===== src/rtl/renkon_conv_ctrl_pkg.sv =====
// rtl/renkon_conv_ctrl_pkg.sv - shared constants, FSM state type and saturating add
//
// Purpose: datapath width, kernel size and latencies shared by the
// convolution sequencer and its delay line, plus the signed saturating adder
// used by the channel accumulator.
package renkon_conv_ctrl_pkg;

  localparam int DWIDTH   = 16;
  localparam int FSIZE    = 5;
  localparam int TREE_LAT = 5;
  localparam int BUF_LAT  = 1;

  typedef enum logic [1:0] {
    S_IDLE,
    S_RUN,
    S_DRAIN,
    S_DONE
  } ctrl_state_t;

  // Sum at DWIDTH+1 bits; the two top bits differ exactly when the result
  // left the signed DWIDTH range, and the top bit tells which side.
  function automatic logic signed [DWIDTH-1:0] sat_add(
    input logic signed [DWIDTH-1:0] a,
    input logic signed [DWIDTH-1:0] b
  );
    logic signed [DWIDTH:0] s;
    s = {a[DWIDTH-1], a} + {b[DWIDTH-1], b};
    if (s[DWIDTH] != s[DWIDTH-1]) begin
      sat_add = s[DWIDTH] ? {1'b1, {(DWIDTH-1){1'b0}}} : {1'b0, {(DWIDTH-1){1'b1}}};
    end else begin
      sat_add = s[DWIDTH-1:0];
    end
  endfunction

endpackage


===== src/rtl/renkon_conv_ctrl_pipe.sv =====
// rtl/renkon_conv_ctrl_pipe.sv - valid/tag delay line matching buffer plus tree latency
//
// Purpose: carries {valid, first, last, addr} of each issued window for DEPTH
// cycles so the tag arrives alongside the matching tree result.
// Ports:
//   clk, rst                       clock, synchronous active-high reset
//   in_valid/in_first/in_last      tag of the window issued this cycle
//   in_addr   [AWIDTH]             output pixel address of that window
//   out_valid/out_first/out_last   tag leaving the line this cycle
//   out_addr  [AWIDTH]             address leaving the line this cycle
//   empty                          no valid entry anywhere in the line
module renkon_conv_ctrl_pipe
  import renkon_conv_ctrl_pkg::*;
#(
  parameter int DEPTH  = BUF_LAT + TREE_LAT,
  parameter int AWIDTH = 16
) (
  input  logic              clk,
  input  logic              rst,
  input  logic              in_valid,
  input  logic              in_first,
  input  logic              in_last,
  input  logic [AWIDTH-1:0] in_addr,
  output logic              out_valid,
  output logic              out_first,
  output logic              out_last,
  output logic [AWIDTH-1:0] out_addr,
  output logic              empty
);

  logic [DEPTH-1:0]  v;
  logic [DEPTH-1:0]  f;
  logic [DEPTH-1:0]  l;
  logic [AWIDTH-1:0] a [DEPTH];

  always_ff @(posedge clk) begin
    if (rst) begin
      v <= '0;
      f <= '0;
      l <= '0;
      for (int i = 0; i < DEPTH; i++) a[i] <= '0;
    end else begin
      v    <= {v[DEPTH-2:0], in_valid};
      f    <= {f[DEPTH-2:0], in_first};
      l    <= {l[DEPTH-2:0], in_last};
      a[0] <= in_addr;
      for (int i = 1; i < DEPTH; i++) a[i] <= a[i-1];
    end
  end

  assign out_valid = v[DEPTH-1];
  assign out_first = f[DEPTH-1];
  assign out_last  = l[DEPTH-1];
  assign out_addr  = a[DEPTH-1];
  assign empty     = ~|v;

endmodule


===== src/rtl/renkon_conv_ctrl.sv =====
// rtl/renkon_conv_ctrl.sv - 5x5 convolution sequencer, latency tracker and channel accumulator
//
// Purpose: walks every output position (oy, ox) and input channel, issuing
// one window per cycle, then sums the per-channel tree results into one
// saturated output pixel written with its address.
// Ports:
//   clk, rst                    clock, synchronous active-high reset
//   req, ack, busy              layer start pulse / completion pulse / in-progress
//   img_size [SWIDTH]           square input size, captured with req
//   n_in     [CWIDTH]           input channel count (0 behaves as 1)
//   win_valid, win_row, win_col, win_ch   window request to the buffer
//   fmap     [DWIDTH]           signed tree result
//   out_valid, out_data, out_addr         output pixel to the writer
module renkon_conv_ctrl
  import renkon_conv_ctrl_pkg::*;
#(
  parameter int SWIDTH = 8,
  parameter int CWIDTH = 10
) (
  input  logic                     clk,
  input  logic                     rst,
  input  logic                     req,
  input  logic [SWIDTH-1:0]        img_size,
  input  logic [CWIDTH-1:0]        n_in,
  output logic                     ack,
  output logic                     busy,
  output logic                     win_valid,
  output logic [SWIDTH-1:0]        win_row,
  output logic [SWIDTH-1:0]        win_col,
  output logic [CWIDTH-1:0]        win_ch,
  input  logic signed [DWIDTH-1:0] fmap,
  output logic                     out_valid,
  output logic signed [DWIDTH-1:0] out_data,
  output logic [2*SWIDTH-1:0]      out_addr
);

  localparam int AWIDTH = 2 * SWIDTH;

  ctrl_state_t state, state_next;

  logic [SWIDTH-1:0] row, col, o_last;
  logic [CWIDTH-1:0] ch, n_last;
  logic [AWIDTH-1:0] addr;
  logic              ch_end, col_end, row_end, last_win;
  logic              too_small;
  logic [CWIDTH-1:0] n_in_last;

  logic              p_valid, p_first, p_last, pipe_empty;
  logic [AWIDTH-1:0] p_addr;

  logic signed [DWIDTH-1:0] acc, acc_next;

  assign ch_end    = (ch == n_last);
  assign col_end   = (col == o_last);
  assign row_end   = (row == o_last);
  assign last_win  = ch_end && col_end && row_end;
  assign too_small = (img_size < SWIDTH'(FSIZE));
  assign n_in_last = (n_in == '0) ? '0 : n_in - CWIDTH'(1);

  always_ff @(posedge clk) begin
    if (rst) begin
      state <= S_IDLE;
    end else begin
      state <= state_next;
    end
  end

  // A too-small image still passes through DRAIN (pipeline already empty)
  // so its ack lands two cycles after req, like a zero-window layer would.
  always_comb begin
    state_next = state;
    win_valid  = 1'b0;
    ack        = 1'b0;
    busy       = 1'b0;
    case (state)
      S_IDLE: begin
        if (req) state_next = too_small ? S_DRAIN : S_RUN;
      end
      S_RUN: begin
        busy      = 1'b1;
        win_valid = 1'b1;
        if (last_win) state_next = S_DRAIN;
      end
      S_DRAIN: begin
        busy = 1'b1;
        // The last tag leaves the line the cycle its out_valid is
        // registered, so an empty line means the final pixel is out.
        if (pipe_empty) state_next = S_DONE;
      end
      S_DONE: begin
        busy       = 1'b1;
        ack        = 1'b1;
        state_next = S_IDLE;
      end
      default: state_next = S_IDLE;
    endcase
  end

  // Loop order oy (row), ox (col), ch innermost; addr counts output pixels
  // so it equals oy*osize+ox without a multiplier.
  always_ff @(posedge clk) begin
    if (rst) begin
      row    <= '0;
      col    <= '0;
      ch     <= '0;
      addr   <= '0;
      o_last <= '0;
      n_last <= '0;
    end else if (state == S_IDLE && req) begin
      o_last <= img_size - SWIDTH'(FSIZE);
      n_last <= n_in_last;
      row    <= '0;
      col    <= '0;
      ch     <= '0;
      addr   <= '0;
    end else if (win_valid) begin
      if (ch_end) begin
        ch   <= '0;
        addr <= addr + AWIDTH'(1);
        if (col_end) begin
          col <= '0;
          row <= row_end ? '0 : row + SWIDTH'(1);
        end else begin
          col <= col + SWIDTH'(1);
        end
      end else begin
        ch <= ch + CWIDTH'(1);
      end
    end
  end

  assign win_row = row;
  assign win_col = col;
  assign win_ch  = ch;

  renkon_conv_ctrl_pipe #(
    .DEPTH  (BUF_LAT + TREE_LAT),
    .AWIDTH (AWIDTH)
  ) u_pipe (
    .clk       (clk),
    .rst       (rst),
    .in_valid  (win_valid),
    .in_first  (ch == '0),
    .in_last   (ch_end),
    .in_addr   (addr),
    .out_valid (p_valid),
    .out_first (p_first),
    .out_last  (p_last),
    .out_addr  (p_addr),
    .empty     (pipe_empty)
  );

  assign acc_next = p_first ? fmap : sat_add(acc, fmap);

  always_ff @(posedge clk) begin
    if (rst) begin
      acc       <= '0;
      out_valid <= 1'b0;
      out_data  <= '0;
      out_addr  <= '0;
    end else begin
      out_valid <= 1'b0;
      if (p_valid) begin
        acc <= acc_next;
        if (p_last) begin
          out_valid <= 1'b1;
          out_data  <= acc_next;
          out_addr  <= p_addr;
        end
      end
    end
  end

endmodule


===== config.mk =====
export PLATFORM = asap7
export DESIGN_NAME = renkon_conv_ctrl
export DESIGN_NICKNAME = d
export VERILOG_FILES = /design/src/rtl/renkon_conv_ctrl_pkg.sv /design/src/rtl/renkon_conv_ctrl_pipe.sv /design/src/rtl/renkon_conv_ctrl.sv
export SDC_FILE = /design/constraint.sdc
export NUM_CORES = 1
export LEC_CHECK = 0
export BUFFER_PORTS_ARGS = -buffer_cell BUFx2_ASAP7_75t_R
export CAP_MARGIN = 20
export CORE_ASPECT_RATIO = 0.7
export CORE_MARGIN = 1
export CORE_UTILIZATION = 40
export CORNER = TC
export CTS_BUF_LIST = BUFx2_ASAP7_75t_R BUFx4_ASAP7_75t_R BUFx8_ASAP7_75t_R
export DETAILED_ROUTE_END_ITERATION = 16
export PLACE_DENSITY = 0.7
export RECOVER_POWER = 25
export SETUP_SLACK_MARGIN = 2.0
export SLEW_MARGIN = 15
export SYNTH_ARGS = -nofsm -noshare
export SYNTH_HDL_FRONTEND = slang
export SYNTH_SLANG_ARGS = --single-unit

===== constraint.sdc =====
# times in ps, capacitances in fF
create_clock -name clk -period 710 [get_ports clk]
set_input_delay 106.5 -clock clk [delete_from_list [all_inputs] [get_ports clk]]
set_output_delay 106.5 -clock clk [all_outputs]
set_load 1 [all_outputs]

===== asap7_excerpts/config.mk =====
# Some lines of asap7/config.mk
# A value set with ?= is a default, which the design's own settings replace.
export DONT_USE_CELLS          = *x1p*_ASAP7* *xp*_ASAP7*
export DONT_USE_CELLS          += SDF* ICG*
export PLACE_DENSITY ?= 0.60
export MIN_ROUTING_LAYER       ?= M2
export MIN_CLK_ROUTING_LAYER   ?= M4
export MAX_ROUTING_LAYER       ?= M7

===== asap7_excerpts/tech.lef =====
# Some lines of asap7/lef/asap7_tech_1x_201209.lef
LAYER M1
  TYPE ROUTING ;
  DIRECTION VERTICAL ;
  PITCH 0.036 ;
  WIDTH 0.018 ;
END M1
LAYER M2
  TYPE ROUTING ;
  DIRECTION HORIZONTAL ;
  WIDTH 0.018 ;
  PITCH 0.045 0.036 ;
END M2
LAYER M3
  TYPE ROUTING ;
  DIRECTION VERTICAL ;
  PITCH 0.036 ;
  WIDTH 0.018 ;
END M3
LAYER M4
  TYPE ROUTING ;
  DIRECTION HORIZONTAL ;
  PITCH 0.048 ;
  WIDTH 0.024 ;
END M4
LAYER M5
  TYPE ROUTING ;
  DIRECTION VERTICAL ;
  PITCH 0.048 ;
  WIDTH 0.024 ;
END M5
LAYER M6
  TYPE ROUTING ;
  DIRECTION HORIZONTAL ;
  PITCH 0.064 ;
  WIDTH 0.032 ;
END M6
LAYER M7
  TYPE ROUTING ;
  DIRECTION VERTICAL ;
  PITCH 0.064 ;
  WIDTH 0.032 ;
  TYPE ROUTING ;
  DIRECTION VERTICAL ;
END M7
# Some lines of asap7/lef/asap7sc7p5t_28_R_1x_220121a.lef
SITE asap7sc7p5t
  CLASS CORE ;
  SIZE 0.054 BY 0.270 ;
END asap7sc7p5t

===== asap7_excerpts/setRC.tcl =====
# Some lines of asap7/setRC.tcl
# Resistance in kohm and capacitance in fF, per um of wire. Final timing uses extracted values instead.
set_layer_rc -layer M2 -resistance 4.62311E-02 -capacitance 1.84542E-01
set_layer_rc -layer M3 -resistance 3.63251E-02 -capacitance 1.53955E-01
set_layer_rc -layer M4 -resistance 2.03083E-02 -capacitance 1.89434E-01
set_layer_rc -layer M5 -resistance 1.93005E-02 -capacitance 1.71593E-01
set_layer_rc -layer M6 -resistance 1.18619E-02 -capacitance 1.76146E-01
set_layer_rc -layer M7 -resistance 1.25311E-02 -capacitance 1.47030E-01
set_wire_rc -signal -resistance 3.23151E-02 -capacitance 1.73323E-01
set_wire_rc -clock -resistance 5.13971E-02 -capacitance 1.44549E-01

===== asap7_excerpts/cells.lib =====
/* Excerpt of the cell library that the flow read, with its values unchanged. It holds, for a
   selection of cell families, the type with the most total area after synthesis of the first run.
   Some cells of the worst setup path after layout of the first run are included. Some of that
   path's arcs have their delay table, in full. The other tables are samples, cut to their first
   index points. All files have the units and conditions of the first. Everything else is left out.
   */
/* asap7/lib/NLDM/asap7sc7p5t_INVBUF_RVT_TT_nldm_220122.lib.gz */
library (asap7sc7p5t_INVBUF_RVT_TT_nldm_211120) {
  delay_model : table_lookup;
  capacitive_load_unit (1,ff);
  leakage_power_unit : "1pW";
  time_unit : "1ps";
  voltage_unit : "1V";
  nom_temperature : 25;
  nom_voltage : 0.7;
  operating_conditions (PVT_0P7V_25C) {
    process : 1;
    temperature : 25;
    voltage : 0.7;
  }
  lu_table_template (delay_template_7x7_x1) {
    variable_1 : input_net_transition;
    variable_2 : total_output_net_capacitance;
  }
  cell (INVx1_ASAP7_75t_R) {
    area : 0.04374;
    pin (Y) {
      direction : output;
      function : "!A";
      timing () {
        related_pin : "A";
        timing_sense : negative_unate;
        timing_type : combinational;
        cell_fall (delay_template_7x7_x1) {
          index_1 ("5, 10, 20, 40, 80, 160, 320");
          index_2 ("0.72, 1.44, 2.88, 5.76, 11.52, 23.04, 46.08");
          values ( \
            "6.00518, 8.39622, 13.0781, 22.4237, 41.1426, 78.379, 153.031", \
            "7.71302, 10.1596, 14.8368, 24.1492, 42.761, 80.0613, 154.617", \
            "10.1061, 13.3743, 18.4017, 27.697, 46.399, 83.5346, 158.105", \
            "13.269, 17.8226, 24.5832, 35.049, 53.655, 90.7296, 165.181", \
            "17.3575, 23.7179, 33.1966, 47.1425, 68.0362, 105.158, 179.514", \
            "22.5185, 31.2389, 44.3655, 63.7283, 92.1292, 134.491, 208.906", \
            "28.6074, 40.4989, 58.5851, 85.3283, 124.678, 182.428, 267.697" \
          );
        }
      }
    }
    pin (A) {
      direction : input;
      capacitance : 0.619928;
    }
  }
}
/* asap7/lib/NLDM/asap7sc7p5t_SEQ_RVT_TT_nldm_220123.lib */
library (asap7sc7p5t_SEQ_RVT_TT_nldm_220123) {
  power_lut_template (passive_power_template_7x1) {
    variable_1 : input_transition_time;
  }
  cell (DFFHQNx1_ASAP7_75t_R) {
    area : 0.2916;
    leakage_power () {
      value : 229.737;
    }
    pin (QN) {
      direction : output;
      function : "IQN";
    }
    pin (CLK) {
      direction : input;
      capacitance : 0.474736;
      internal_power () {
        when : "(!D * !QN)";
        fall_power (passive_power_template_7x1) {
          index_1 ("5, 10, 20");
          values ( \
            "0.573837, 0.570405, 0.564506" \
          );
        }
      }
    }
    pin (D) {
      direction : input;
      capacitance : 0.558822;
    }
    ff (IQN,IQNN) {
      clocked_on : "CLK";
      next_state : "!D";
    }
  }
}
/* asap7/lib/NLDM/asap7sc7p5t_SIMPLE_RVT_TT_nldm_211120.lib.gz */
library (asap7sc7p5t_SIMPLE_RVT_TT_nldm_211120) {
  lu_table_template (delay_template_7x7_x1) {
    variable_1 : input_net_transition;
    variable_2 : total_output_net_capacitance;
  }
  cell (NAND2x1_ASAP7_75t_R) {
    area : 0.08748;
    leakage_power () {
      value : 91.2355;
    }
    pin (Y) {
      direction : output;
      function : "(!A) + (!B)";
    }
    pin (A) {
      direction : input;
      capacitance : 0.990183;
    }
    pin (B) {
      direction : input;
      capacitance : 0.990331;
    }
  }
  cell (NOR2x1_ASAP7_75t_R) {
    area : 0.08748;
    leakage_power () {
      value : 82.0628;
    }
    pin (Y) {
      direction : output;
      function : "(!A * !B)";
    }
    pin (A) {
      direction : input;
      capacitance : 1.00136;
    }
    pin (B) {
      direction : input;
      capacitance : 1.01718;
    }
  }
  cell (OR4x1_ASAP7_75t_R) {
    area : 0.10206;
    pin (Y) {
      direction : output;
      function : "(A) + (B) + (C) + (D)";
      timing () {
        related_pin : "C";
        timing_sense : positive_unate;
        timing_type : combinational;
        cell_fall (delay_template_7x7_x1) {
          index_1 ("5, 10, 20, 40, 80, 160, 320");
          index_2 ("0.72, 1.44, 2.88, 5.76, 11.52, 23.04, 46.08");
          values ( \
            "35.9731, 40.037, 46.6531, 57.6871, 77.3839, 115.103, 189.812", \
            "37.0221, 41.0928, 47.6996, 58.7343, 78.4318, 116.153, 190.878", \
            "39.0437, 43.1296, 49.7185, 60.7637, 80.4681, 118.192, 192.902", \
            "42.902, 46.9748, 53.553, 64.5761, 84.3151, 121.999, 196.723", \
            "48.9047, 53.1594, 59.9944, 71.2785, 91.1183, 128.847, 203.599", \
            "57.799, 62.252, 69.3914, 80.9664, 101.113, 139.253, 214.079", \
            "72.4638, 77.395, 85.0351, 97.0847, 117.632, 155.857, 231.049" \
          );
        }
      }
    }
    pin (A) {
      direction : input;
      capacitance : 0.596175;
    }
    pin (B) {
      direction : input;
      capacitance : 0.551855;
    }
    pin (C) {
      direction : input;
      capacitance : 0.547777;
    }
    pin (D) {
      direction : input;
      capacitance : 0.567232;
    }
  }
}

**The excerpt's cells in the synthesized netlist of the first run**

Instances and area:

| cell type | count | area (sq um) |
|---|---|---|
| DFFHQNx1 | 225 | 65.610 |
| NOR2x1 | 134 | 11.722 |
| NAND2x1 | 81 | 7.086 |
| INVx1 | 106 | 4.636 |
| OR4x1 | 15 | 1.531 |
| other types (32) | 465 | 51.555 |
| total | 1026 | 142.140 |

**Cell delays on the worst setup path of the routed design of the first run**

With extracted wires. A load is pins plus wire; the timer also models wire resistance, so a delay can differ from the table's value at that load.

- Kind: register to register
- Clock arrival at the launching flip-flop: 82.7 ps

Arc by arc:

| cell type | timing arc | edge in and out | input wire delay (ps) | input slew (ps) | load (fF) | arc delay (ps) |
|---|---|---|---|---|---|---|
| DFFHQNx1 | CLK->QN | rise->rise | 0.0 | 16.0 | 6.23 | 78.2 |
| INVx1 | A->Y | rise->fall | 0.7 | 66.7 | 1.68 | 23.2 |
| OA21x2 | A1->Y | fall->fall | 0.1 | 26.7 | 1.09 | 28.3 |
| AO32x1 | B2->Y | fall->fall | 0.1 | 10.2 | 1.28 | 32.8 |
| OR4x1 | C->Y | fall->fall | 0.1 | 15.6 | 1.89 | 44.2 |
| OA21x2 | A1->Y | fall->fall | 0.3 | 22.8 | 0.84 | 26.8 |
| AO21x1 | A2->Y | fall->fall | 0.1 | 9.3 | 1.06 | 21.5 |
| MAJx2 | C->Y | fall->fall | 0.1 | 12.2 | 1.04 | 28.3 |
| MAJx2 | C->Y | fall->fall | 0.1 | 10.8 | 1.73 | 29.6 |
| FAx1 | CI->CON | fall->rise | 0.1 | 13.3 | 4.15 | 48.3 |
| FAx1 | CON->SN | rise->fall | 0.0 | 91.9 | 1.69 | 33.8 |
| NAND2x1 | A->Y | fall->rise | 0.1 | 54.2 | 1.85 | 30.8 |
| BUFx3 | A->Y | rise->rise | 0.2 | 34.0 | 7.05 | 31.9 |
| AND2x2 | B->Y | rise->rise | 1.6 | 26.8 | 7.37 | 38.2 |
| AND3x1 | C->Y | rise->rise | 0.6 | 40.5 | 1.29 | 32.0 |
| AO221x1 | B1->Y | rise->rise | 0.1 | 18.5 | 0.71 | 27.1 |
| OR4x1 | D->Y | rise->rise | 0.1 | 13.4 | 1.37 | 20.5 |
| OA211x2 | A2->Y | rise->rise | 0.1 | 15.8 | 0.63 | 26.4 |

- Arrival: 689.2 ps
- Data required time: 782.8 ps
- Setup slack: 93.6 ps

==> run_results.csv, run 1 <==
group,metric,value,unit
status,outcome,"complete, but fails checks",
status,violations,"max-capacitance violations, max-slew violations",
grt,grt_max_degree,86,
routing,wl_per_cell,1.92,µm
routing,dr_wl_m4,245,µm
clocking,postCtsResizedCells,0,
power,p_clk_share,37.4,%
synthesis,synthFlopType,"DFFHQNx1",
grt,grt-ovfl-total,0,
power,pwr-share-seq,52.1,%
setup_path,critPathLaunchType,"register",
setup_path,max_stage_delay,82,ps
synthesis,avgSynthCellArea,0.139,µm²
finish,drive_gt1_share,32.0,%
finish,multi_input_comb_area,68.2,µm²
clocking,cts_root_buffer,"BUFx8",
clocking,clk_pin_slew,16,ps
setup_path,critPathMaxFanout,9,
clocking,ctsHoldBuffers,0,
finish,seqCellArea,65.6,µm²
synthesis,synth-seq-cells,225,
finish,synthToLayoutAreaGrowth,9.67,%
setup_path,worst_path_max_delay_cell,"FAx1",
setup_path,crit_family,"simple AND/OR/NAND/NOR gates",
hold_path,min_path_type,"in -> reg",
power,leakage,139,nW
power,powerDensity,4900,mW/mm²
power,p_sw,183,µW
finish,final_nets,1148,
synthesis,synth_area_leaders,"DFFHQNx1 (46%), NOR2x1 (8.2%), NAND2x1 (5.0%), OA211x2 (4.2%), XOR2x2 (4.2%)",
routing,m3WireLength,953,µm
place,io_buffers,98,
synthesis,yosysMostFrequentCell,"DFFHQNx1",
floorplan,die_w,24.5,µm
floorplan,start_util,40.4,%
floorplan,coreArea,352,µm²
clocking,cts_setup_buffers,0,
clocking,clock-sinks,225,
sta,worst_slew_pin_slew,469,ps
synthesis,synthArstFlopShare,0,%
finish,finalInstanceArea,156,µm²
routing,first_pass_iters,4,
sta,fmax,1620,MHz
power,total_power,763,µW
power,ir_drop,1.63,mV
job,maxCapViolCount,1,
grt,grtUsageTotal,6.56,%
clocking,cts_tree,"built",
sta,fin_crit,616,ps
sta,slew-limit-headroom,-46.7,%
clocking,clock_latency,83,ps
grt,grt_pass1_vias,7701,
routing,drt_iter0_drc,285,
grt,grt_pass1_wl,3.82,mm
power,switching_share,24.0,%
sta,tns,0,ps
synthesis,syn-num-nets,1065,
floorplan,die_area,436,µm²
clocking,cts_inserted_buffers,26,
setup_path,path_buf_inv,2,
power,combPwrFrac,10.6,%
clocking,htreeDepth,1,
sta,drv_slew,86,
place,place_area,150,µm²
floorplan,io_pins,99,
setup_path,crit_path_cell_trace,"INVx1 -> OA21x2 -> AO32x1 -> OR4x1 -> OA21x2 -> AO21x1 -> MAJx2 -> MAJx2 -> FAx1 -> NAND2x1 -> BUFx3 -> AND2x2 -> AND3x1 -> AO221x1 -> OR4x1 -> OA211x2",
finish,antenna_cells,0,
routing,via_per_inst,7.07,
routing,num_vias,8785,
synthesis,ys_top_cells_by_count,"DFFHQNx1 (225), NOR2x1 (134), INVx1 (106)",
sta,worst_clock_skew,5.73,ps
routing,wl_m2,1.13,mm
sta,grt_setup_unrepaired,"false",
synthesis,yosysSeqAreaShare,46.2,%
setup_path,required,783,ps
place,place_congestion,0.567,
sta,fin_crit_sh,86.8,%
synthesis,synth_area,142,µm²
setup_path,crit_type,"reg -> reg",
synthesis,synthCells,1026,
place,post-dp-hpwl,1.72,mm
sta,hold_violations,0,
floorplan,floorplan.rows,58,
setup_path,cp.arrival,689,ps
synthesis,synth.distinct_cells,37,
routing,ant_nets,0,
sta,setup_viol,0,
floorplan,die_h,17.8,µm
synthesis,yosysTopAreaCell,"DFFHQNx1",
clocking,clock_path_buffers,3,
setup_path,endpoint_kind,"register",
routing,drc,0,
finish,fillers,1615,
synthesis,yosys_warnings,1,
synthesis,yosysTopAreaCellShare,46.2,%
routing,wl,2.39,mm
power,p_int,580,µW
==> kinds of logic after synthesis <==
kind of cell / after synthesis / share of synthesized area (%)
XOR/XNOR: 62 / 7.01
adder cells (fa/ha/maj): 10 / 1.03
buffers and inverters: 156 / 5.83
AO/OA/AOI/OAI: 182 / 15.3
AND/OR/NAND/NOR: 391 / 24.7
flip-flops: 225 / 46.2
==> area by class of cell <==
type	count	share of cell area [%]
repair buffers	104	4.91
inverters	107	3.02
well taps	116	2.17
multi-input cells	645	43.8
clock buffers	38	3.68
clock inverters	7	0.355
flip-flops and latches	225	42.1
==> metal layers <==
layer  GRT usage [%]  up-vias  share of wire, %
M3              10.8      473                40
M4              2.19       65                10
M5              1.19        0               2.4
M6                 0        0                 0
M1                 -     3573                 -
M7                 0        -                 0
M2              18.3     4674                47
==> per-stage QoR <==
step / hold slack (ps) / worst slack [ps] / std cells / util [%]
after detailed placement: 49.1 / 37.3 / 1197 / 42.6
after global placement: 48.8 / 46.3 / 1197 / 42.6
final: 41.7 / 93.6 / 1242 / 44.3
after floorplan: 48.9 / 35.9 / 1026 / -
after global routing: 39.5 / 79.9 / 1242 / 44.3
after CTS: 38.8 / 100 / 1242 / 44.3
==> registers in the layout (all words and copies together), names as in the netlist, 8 cells and up <==
| register | flops |
|---|---|
| addr | 16 |
| out_addr | 16 |
| n_last | 10 |
| u_pipe.a | 96 |
| acc | 16 |
| o_last | 8 |
| win_col | 8 |
| out_data | 16 |
| win_row | 8 |
| win_ch | 10 |
==> placed cells by master (no fill, tap or decap), types with 4 or more instances in the layout <==
cell type,n
AO21x1,33
OR2x2,19
AOI21x1,6
DFFHQNx1,225
BUFx8,29
OA21x2,27
AND3x1,49
AOI211x1,7
AO22x1,4
BUFx3,5
AO221x1,13
MAJx2,8
AND4x1,5
NAND2x1,81
INVx2,4
OR5x1,8
NOR3x1,4
OA211x2,51
INVx1,105
OR3x1,38
BUFx2,108
XNOR2x2,24
AO32x1,4
OR4x1,15
OAI22x1,9
OAI21x1,18
XOR2x2,37
NOR2x1,134
AND2x2,35
==> power groups by stage <==
| stage | combinational [mW] | sequential, mW | clock [mW] |
|---|---|---|---|
| 6_report | 0.0808 | 0.398 | 0.285 |
| 2_1_floorplan | 0.0701 | 0.407 | 0 |
| 3_3_place_gp | 0.0802 | 0.410 | 0 |
| 3_5_place_dp | 0.0809 | 0.410 | 0 |
| 5_1_grt | 0.0851 | 0.397 | 0.303 |
| 4_1_cts | 0.0811 | 0.397 | 0.290 |
==> final timing paths <==
path | endpoint | from | slack, ps | depth (start not counted)
worst max-delay path | acc[11] | acc[4] | 94 | 16
worst min-delay path | n_last[0] | n_in[0] | 42 | 2
worst max register to register | acc[11] | acc[4] | 94 | 16
worst min register to register | u_pipe.a[2][10] | u_pipe.a[1][10] | 44 | 1
Power figures use the tool's default switching activity.
==> run 2, diff against run 1 <==
clock period = 580 ps   (was 710 ps; I/O delays follow)
==> run 2 against run 1 <==
  * The flow finishes with violations (max-slew violations)
  * Clock skew is 0.71 ps lower
  * Global-route usage hardly changed
  * Wire length is 0.34% higher
  * Fmax is 11% higher
==> run_results.csv, run 2 (synthesis gave the netlist of run 1 again) <==
group,metric,value,unit
floorplan,io_pins,99,
setup_path,critPathMaxFanout,5,
sta,slew-limit-headroom,-15.7,%
power,ir_drop,1.80,mV
sta,hold_violations,0,
grt,grt-ovfl-total,0,
job,maxCapViolCount,0,
sta,worst_clock_skew,5.02,ps
setup_path,critPathLaunchType,"register",
finish,drive_gt1_share,34.0,%
clocking,htreeDepth,1,
sta,worst_slack,22.9,ps
setup_path,endpoint_kind,"register",
finish,post-route-util,45.1,%
clocking,cts_inserted_buffers,25,
grt,grtUsageTotal,6.59,%
floorplan,coreArea,352,µm²
finish,largest_reg_flops,96,
sta,worst_slew_pin_slew,370,ps
setup_path,r2r_end,"acc[11]",
clocking,cts_tree,"built",
place,place_inst,1233,
setup_path,worst_path_max_delay_cell,"DFFHQNx1",
place,post-dp-hpwl,1.77,mm
sta,fmax,1800,MHz
power,leakage,145,nW
finish,mostFrequentLayoutCells,"DFFHQNx1 (225), NOR2x1 (134), BUFx2 (105)",
grt,grt_pass1_vias,7935,
routing,drc,0,
floorplan,floorplan.rows,58,
power,p_sw,214,µW
finish,top_register,"u_pipe.a",
floorplan,die_area,436,µm²
sta,setup_viol,0,
finish,finalInstanceArea,159,µm²
clocking,clock-sinks,225,
floorplan,die_w,24.5,µm
power,pwr-share-seq,53.3,%
clocking,clock_latency,83,ps
routing,num_vias,8830,
setup_path,rr_worst_depth,16,
sta,fin_crit,557,ps
status,outcome,"complete, but fails checks",
floorplan,die_h,17.8,µm
routing,ant_nets,0,
setup_path,critPathLaunch,"acc[3]",
setup_path,cp.arrival,628,ps
floorplan,start_util,40.4,%
routing,wl,2.39,mm
setup_path,max_stage_delay,69,ps
setup_path,required,651,ps
power,p_clk_share,35.4,%
place,io_buffers,98,
clocking,cts_root_buffer,"BUFx8",
finish,final_nets,1188,
status,violations,"max-slew violations",
finish,instances_no_fill,1274,
power,total_power,913,µW
sta,holdWs,21.4,ps
setup_path,rrSetupSlack,23,ps
routing,wl_per_cell,1.88,µm
setup_path,critical_path.endpoint,"acc[11]",
hold_path,min_path_type,"in -> reg",
power,combPwrFrac,11.3,%
sta,fin_crit_sh,96.0,%
place,place_congestion,0.581,
sta,grt_setup_unrepaired,"true",
clocking,clock_path_buffers,3,
setup_path,crit_path_cell_trace,"INVx1 -> OA21x2 -> AO32x1 -> OR4x1 -> OA21x2 -> AO21x1 -> MAJx2 -> MAJx2 -> FAx1 -> NAND2x1 -> NAND2x1 -> OR5x1 -> AOI211x1 -> AO221x1 -> OR4x1 -> OA211x2",
routing,first_pass_iters,4,
finish,antenna_cells,0,
place,place_area,153,µm²
power,powerDensity,5750,mW/mm²
finish,final_common_cell,"DFFHQNx1",
setup_path,reg2reg_from,"acc[3]",
finish,synthToLayoutAreaGrowth,11.7,%
setup_path,crit_type,"reg -> reg",
clocking,clk_pin_slew,15,ps
place,place_ws,-18.0,ps
sta,drv_slew,68,
grt,grt_pass1_wl,3.87,mm
routing,via_per_inst,6.93,
clocking,ctsHoldBuffers,0,
power,p_int,699,µW
grt,grt_max_degree,68,
power,switching_share,23.5,%
sta,tns,0,ps
finish,fillers,1653,
routing,drt_iter0_drc,217,
run 2: cell type report:
| class | count | area (µm²) | share of cell area, % |
|---|---|---|---|
| timing repair buffer | 145 | 11.2 | 7.07 |
| multi-input combinational | 645 | 68.2 | 43.0 |
| inverter | 107 | 4.74 | 2.99 |
| clock buffer | 33 | 5.26 | 3.32 |
| clock inverter | 3 | 0.233 | 0.147 |
| tap | 116 | 3.38 | 2.13 |
| sequential | 225 | 65.6 | 41.3 |
run 2: worst min-delay path by stage:
| stage | startpoint | endpoint | slack, ps | depth (start not counted) |
|---|---|---|---|---|
| after floorplan | u_pipe.a[0][0] | u_pipe.a[1][0] | 49 | 1 |
| after global placement | u_pipe.a[2][14] | u_pipe.a[3][14] | 49 | 1 |
| after detailed placement | u_pipe.a[0][15] | u_pipe.a[1][15] | 49 | 1 |
| after CTS | n_in[0] | n_last[0] | 19 | 2 |
| after global routing | n_in[0] | n_last[0] | 18 | 2 |
| final | n_in[0] | n_last[0] | 21 | 2 |
run 2: worst max-delay path, delay by kind of cell, from the launching register on:
kind	cells	cell delay, ps
AO/OA/AOI/OAI	7	168
adder cells (fa/ha/maj)	3	118
buffers and inverters	1	18
flip-flops	1	69
AND/OR/NAND/NOR	5	169
run 2: what timing repair did:
item | in CTS | in global routing
setup buffers | 0 | 5
gates resized for setup | 0 | 1
setup endpoints to repair | 0 | 6
run 2: power by group through the flow:
stage          logic [mW]  registers (mW)  clock network [mW]
3_3_place_gp        0.102           0.501                   0
4_1_cts             0.103           0.487               0.328
6_report            0.103           0.486               0.323
2_1_floorplan      0.0864           0.498                   0
5_1_grt             0.108           0.486               0.344
3_5_place_dp        0.103           0.501                   0
run 2: routing by layer:
metal	part of all wire (%)	wire length, µm	track usage (%)
M7	0	0	0
M6	0	0	0
M5	2.1	51	1.12
M4	9.4	225	2.27
M3	42	1000	11.4
M2	47	1120	17.7
==> run 3, diff against run 2 <==
CORE_ASPECT_RATIO = 1.2   (was 0.7)
==> run 3 against run 2 <==
  * The flow now finishes without violations
  * Flip-flop and latch count did not move
  * Sequential share of layout area fell by 0.42 points
  * Critical path depth rose by 1
  * Critical path type unchanged
  * Largest power group unchanged
==> run_results.csv, run 3 (synthesis gave the netlist of run 1 again) <==
group,metric,value,unit
setup_path,worst_path_max_delay_cell,"DFFHQNx1",
sta,worst_slew_pin_slew,285,ps
sta,grt_setup_unrepaired,"false",
routing,ant_nets,0,
place,io_buffers,98,
sta,fin_crit,559,ps
routing,first_pass_iters,4,
setup_path,reg2reg_from,"acc[1]",
clocking,cts_inserted_buffers,27,
setup_path,critPathMaxFanout,4,
setup_path,critPathLaunchType,"register",
routing,m3WireLength,1.17,mm
floorplan,floorplan.rows,76,
power,powerDensity,5880,mW/mm²
place,place_congestion,0.573,
clocking,clock_path_buffers,3,
grt,grtUsageTotal,6.63,%
clocking,clock_latency,100,ps
finish,fillers,1676,
clocking,htreeDepth,1,
finish,finalInstanceArea,160,µm²
sta,setup_viol,0,
floorplan,coreArea,352,µm²
setup_path,rrSetupSlack,21,ps
place,post-dp-hpwl,1.76,mm
setup_path,rr_worst_depth,17,
finish,largest_reg_flops,96,
sta,fmax,1790,MHz
sta,slew-limit-headroom,11.0,%
sta,worst_clock_skew,9.02,ps
routing,num_vias,8652,
routing,wl_m2,950,µm
finish,antenna_cells,0,
setup_path,endpoint_kind,"register",
setup_path,cp.arrival,644,ps
clocking,cts_tree,"built",
hold_path,min_path_type,"in -> reg",
floorplan,io_pins,99,
sta,hold_violations,0,
hold_path,whs_path_depth,3,
status,outcome,"finished, final reports clean",
finish,synthToLayoutAreaGrowth,12.8,%
grt,grt_max_degree,57,
finish,mostFrequentLayoutCells,"DFFHQNx1 (224), NOR2x1 (134), BUFx2 (109)",
hold_path,min_to,"n_last[0]",
sta,tns,0,ps
clocking,clk_pin_slew,15,ps
grt,grt-ovfl-total,0,
clocking,cts_root_buffer,"BUFx4",
clocking,clock-sinks,225,
floorplan,die_area,435,µm²
floorplan,die_w,19.2,µm
setup_path,r2r_end,"acc[11]",
routing,drt_iter0_drc,243,
routing,via_per_inst,6.59,
grt,grt_pass1_wl,3.85,mm
power,leakage,144,nW
place,place_area,153,µm²
finish,top_register,"u_pipe.a",
finish,seqCellArea,65.6,µm²
sta,drv_slew,0,
routing,dr_wl_m4,198,µm
finish,final_nets,1183,
routing,drc,0,
power,ir_drop,2.35,mV
routing,wl_per_cell,1.82,µm
setup_path,crit_type,"reg -> reg",
floorplan,die_h,22.7,µm
sta,fin_crit_sh,96.4,%
setup_path,max_stage_delay,59,ps
setup_path,crit_path_cell_trace,"INVx2 -> AO22x1 -> AO32x1 -> OR4x1 -> OA21x2 -> AO21x1 -> MAJx2 -> MAJx2 -> FAx1 -> BUFx3 -> NAND2x1 -> NAND2x1 -> OR5x1 -> AOI211x1 -> AO221x1 -> OR4x1 -> OA211x2",
finish,final_common_cell,"DFFHQNx1",
routing,wl,2.40,mm
floorplan,start_util,40.3,%
finish,multi_input_comb_area,68.2,µm²
job,maxCapViolCount,0,
finish,drive_gt1_share,34.3,%
setup_path,required,665,ps
grt,grt_pass1_vias,8102,
hold_path,hold_start,"n_in[0]",
-- run 3: per-layer routing --
layer	share of wire, %	track usage (%)
M3	49	13.9
M7	0	0
M6	0	0
M4	8.3	2.00
M5	3.4	1.84
M2	40	14.5
-- run 3: critical path, delay by kind of cell, from the launching register on --
| kind | cells | cell delay (ps) |
|---|---|---|
| DFF | 1 | 59 |
| AOI/OAI and AO/OA | 7 | 178 |
| buffers and inverters | 2 | 42 |
| and+or+nand+nor | 5 | 155 |
| adders and majority gates | 3 | 109 |
-- run 3: worst max-delay path by stage --
| stage | from | endpoint | slack [ps] | depth (start not counted) |
|---|---|---|---|---|
| floorplan | fmap[3] | acc[11] | -54 | 16 |
| global placement | fmap[4] | acc[11] | -9 | 17 |
| detailed placement | fmap[2] | acc[11] | -21 | 17 |
| CTS | acc[1] | acc[11] | 9 | 16 |
| global route | acc[3] | acc[11] | 4 | 17 |
| finish | acc[1] | acc[11] | 21 | 17 |
-- run 3: per-stage QoR --
step / power [mW] / setup WS [ps] / instances / hold WS, ps / util [%]
3_3_place_gp: 0.604 / -9.25 / 1264 / 48.9 / 43.6
3_5_place_dp: 0.604 / -20.6 / 1264 / 49.1 / 43.6
6_report: 0.943 / 21.0 / 1313 / 20.5 / 45.5
4_1_cts: 0.951 / 9.05 / 1310 / 0.700 / 45.4
5_1_grt: 0.971 / 4.07 / 1313 / 13.4 / 45.5
2_1_floorplan: 0.584 / -53.6 / 1026 / 48.9 / -
-- run 3: report_power, final --
group          switching (mW)  leakage [nW]  internal [mW]
registers              0.0105          49.4          0.476
logic                  0.0534          86.7         0.0492
clock network           0.159          8.35          0.195
total                   0.223           144          0.720
-- run 3: timing repair --
action | CTS | global route
endpoints found under the setup margin | 0 | 2
resized for setup | 0 | 2
endpoints found under the hold margin | 0 | 1
setup buffers | 0 | 2
hold buffers | 0 | 1
-- run 3: final cells by class --
type / count / share of cell area, %
inverter: 107 / 2.96
timing repair buffer: 138 / 6.65
multi-input combinational: 645 / 42.6
clock inverter: 6 / 0.427
tap: 152 / 2.76
sequential: 225 / 40.9
clock buffer: 40 / 3.72
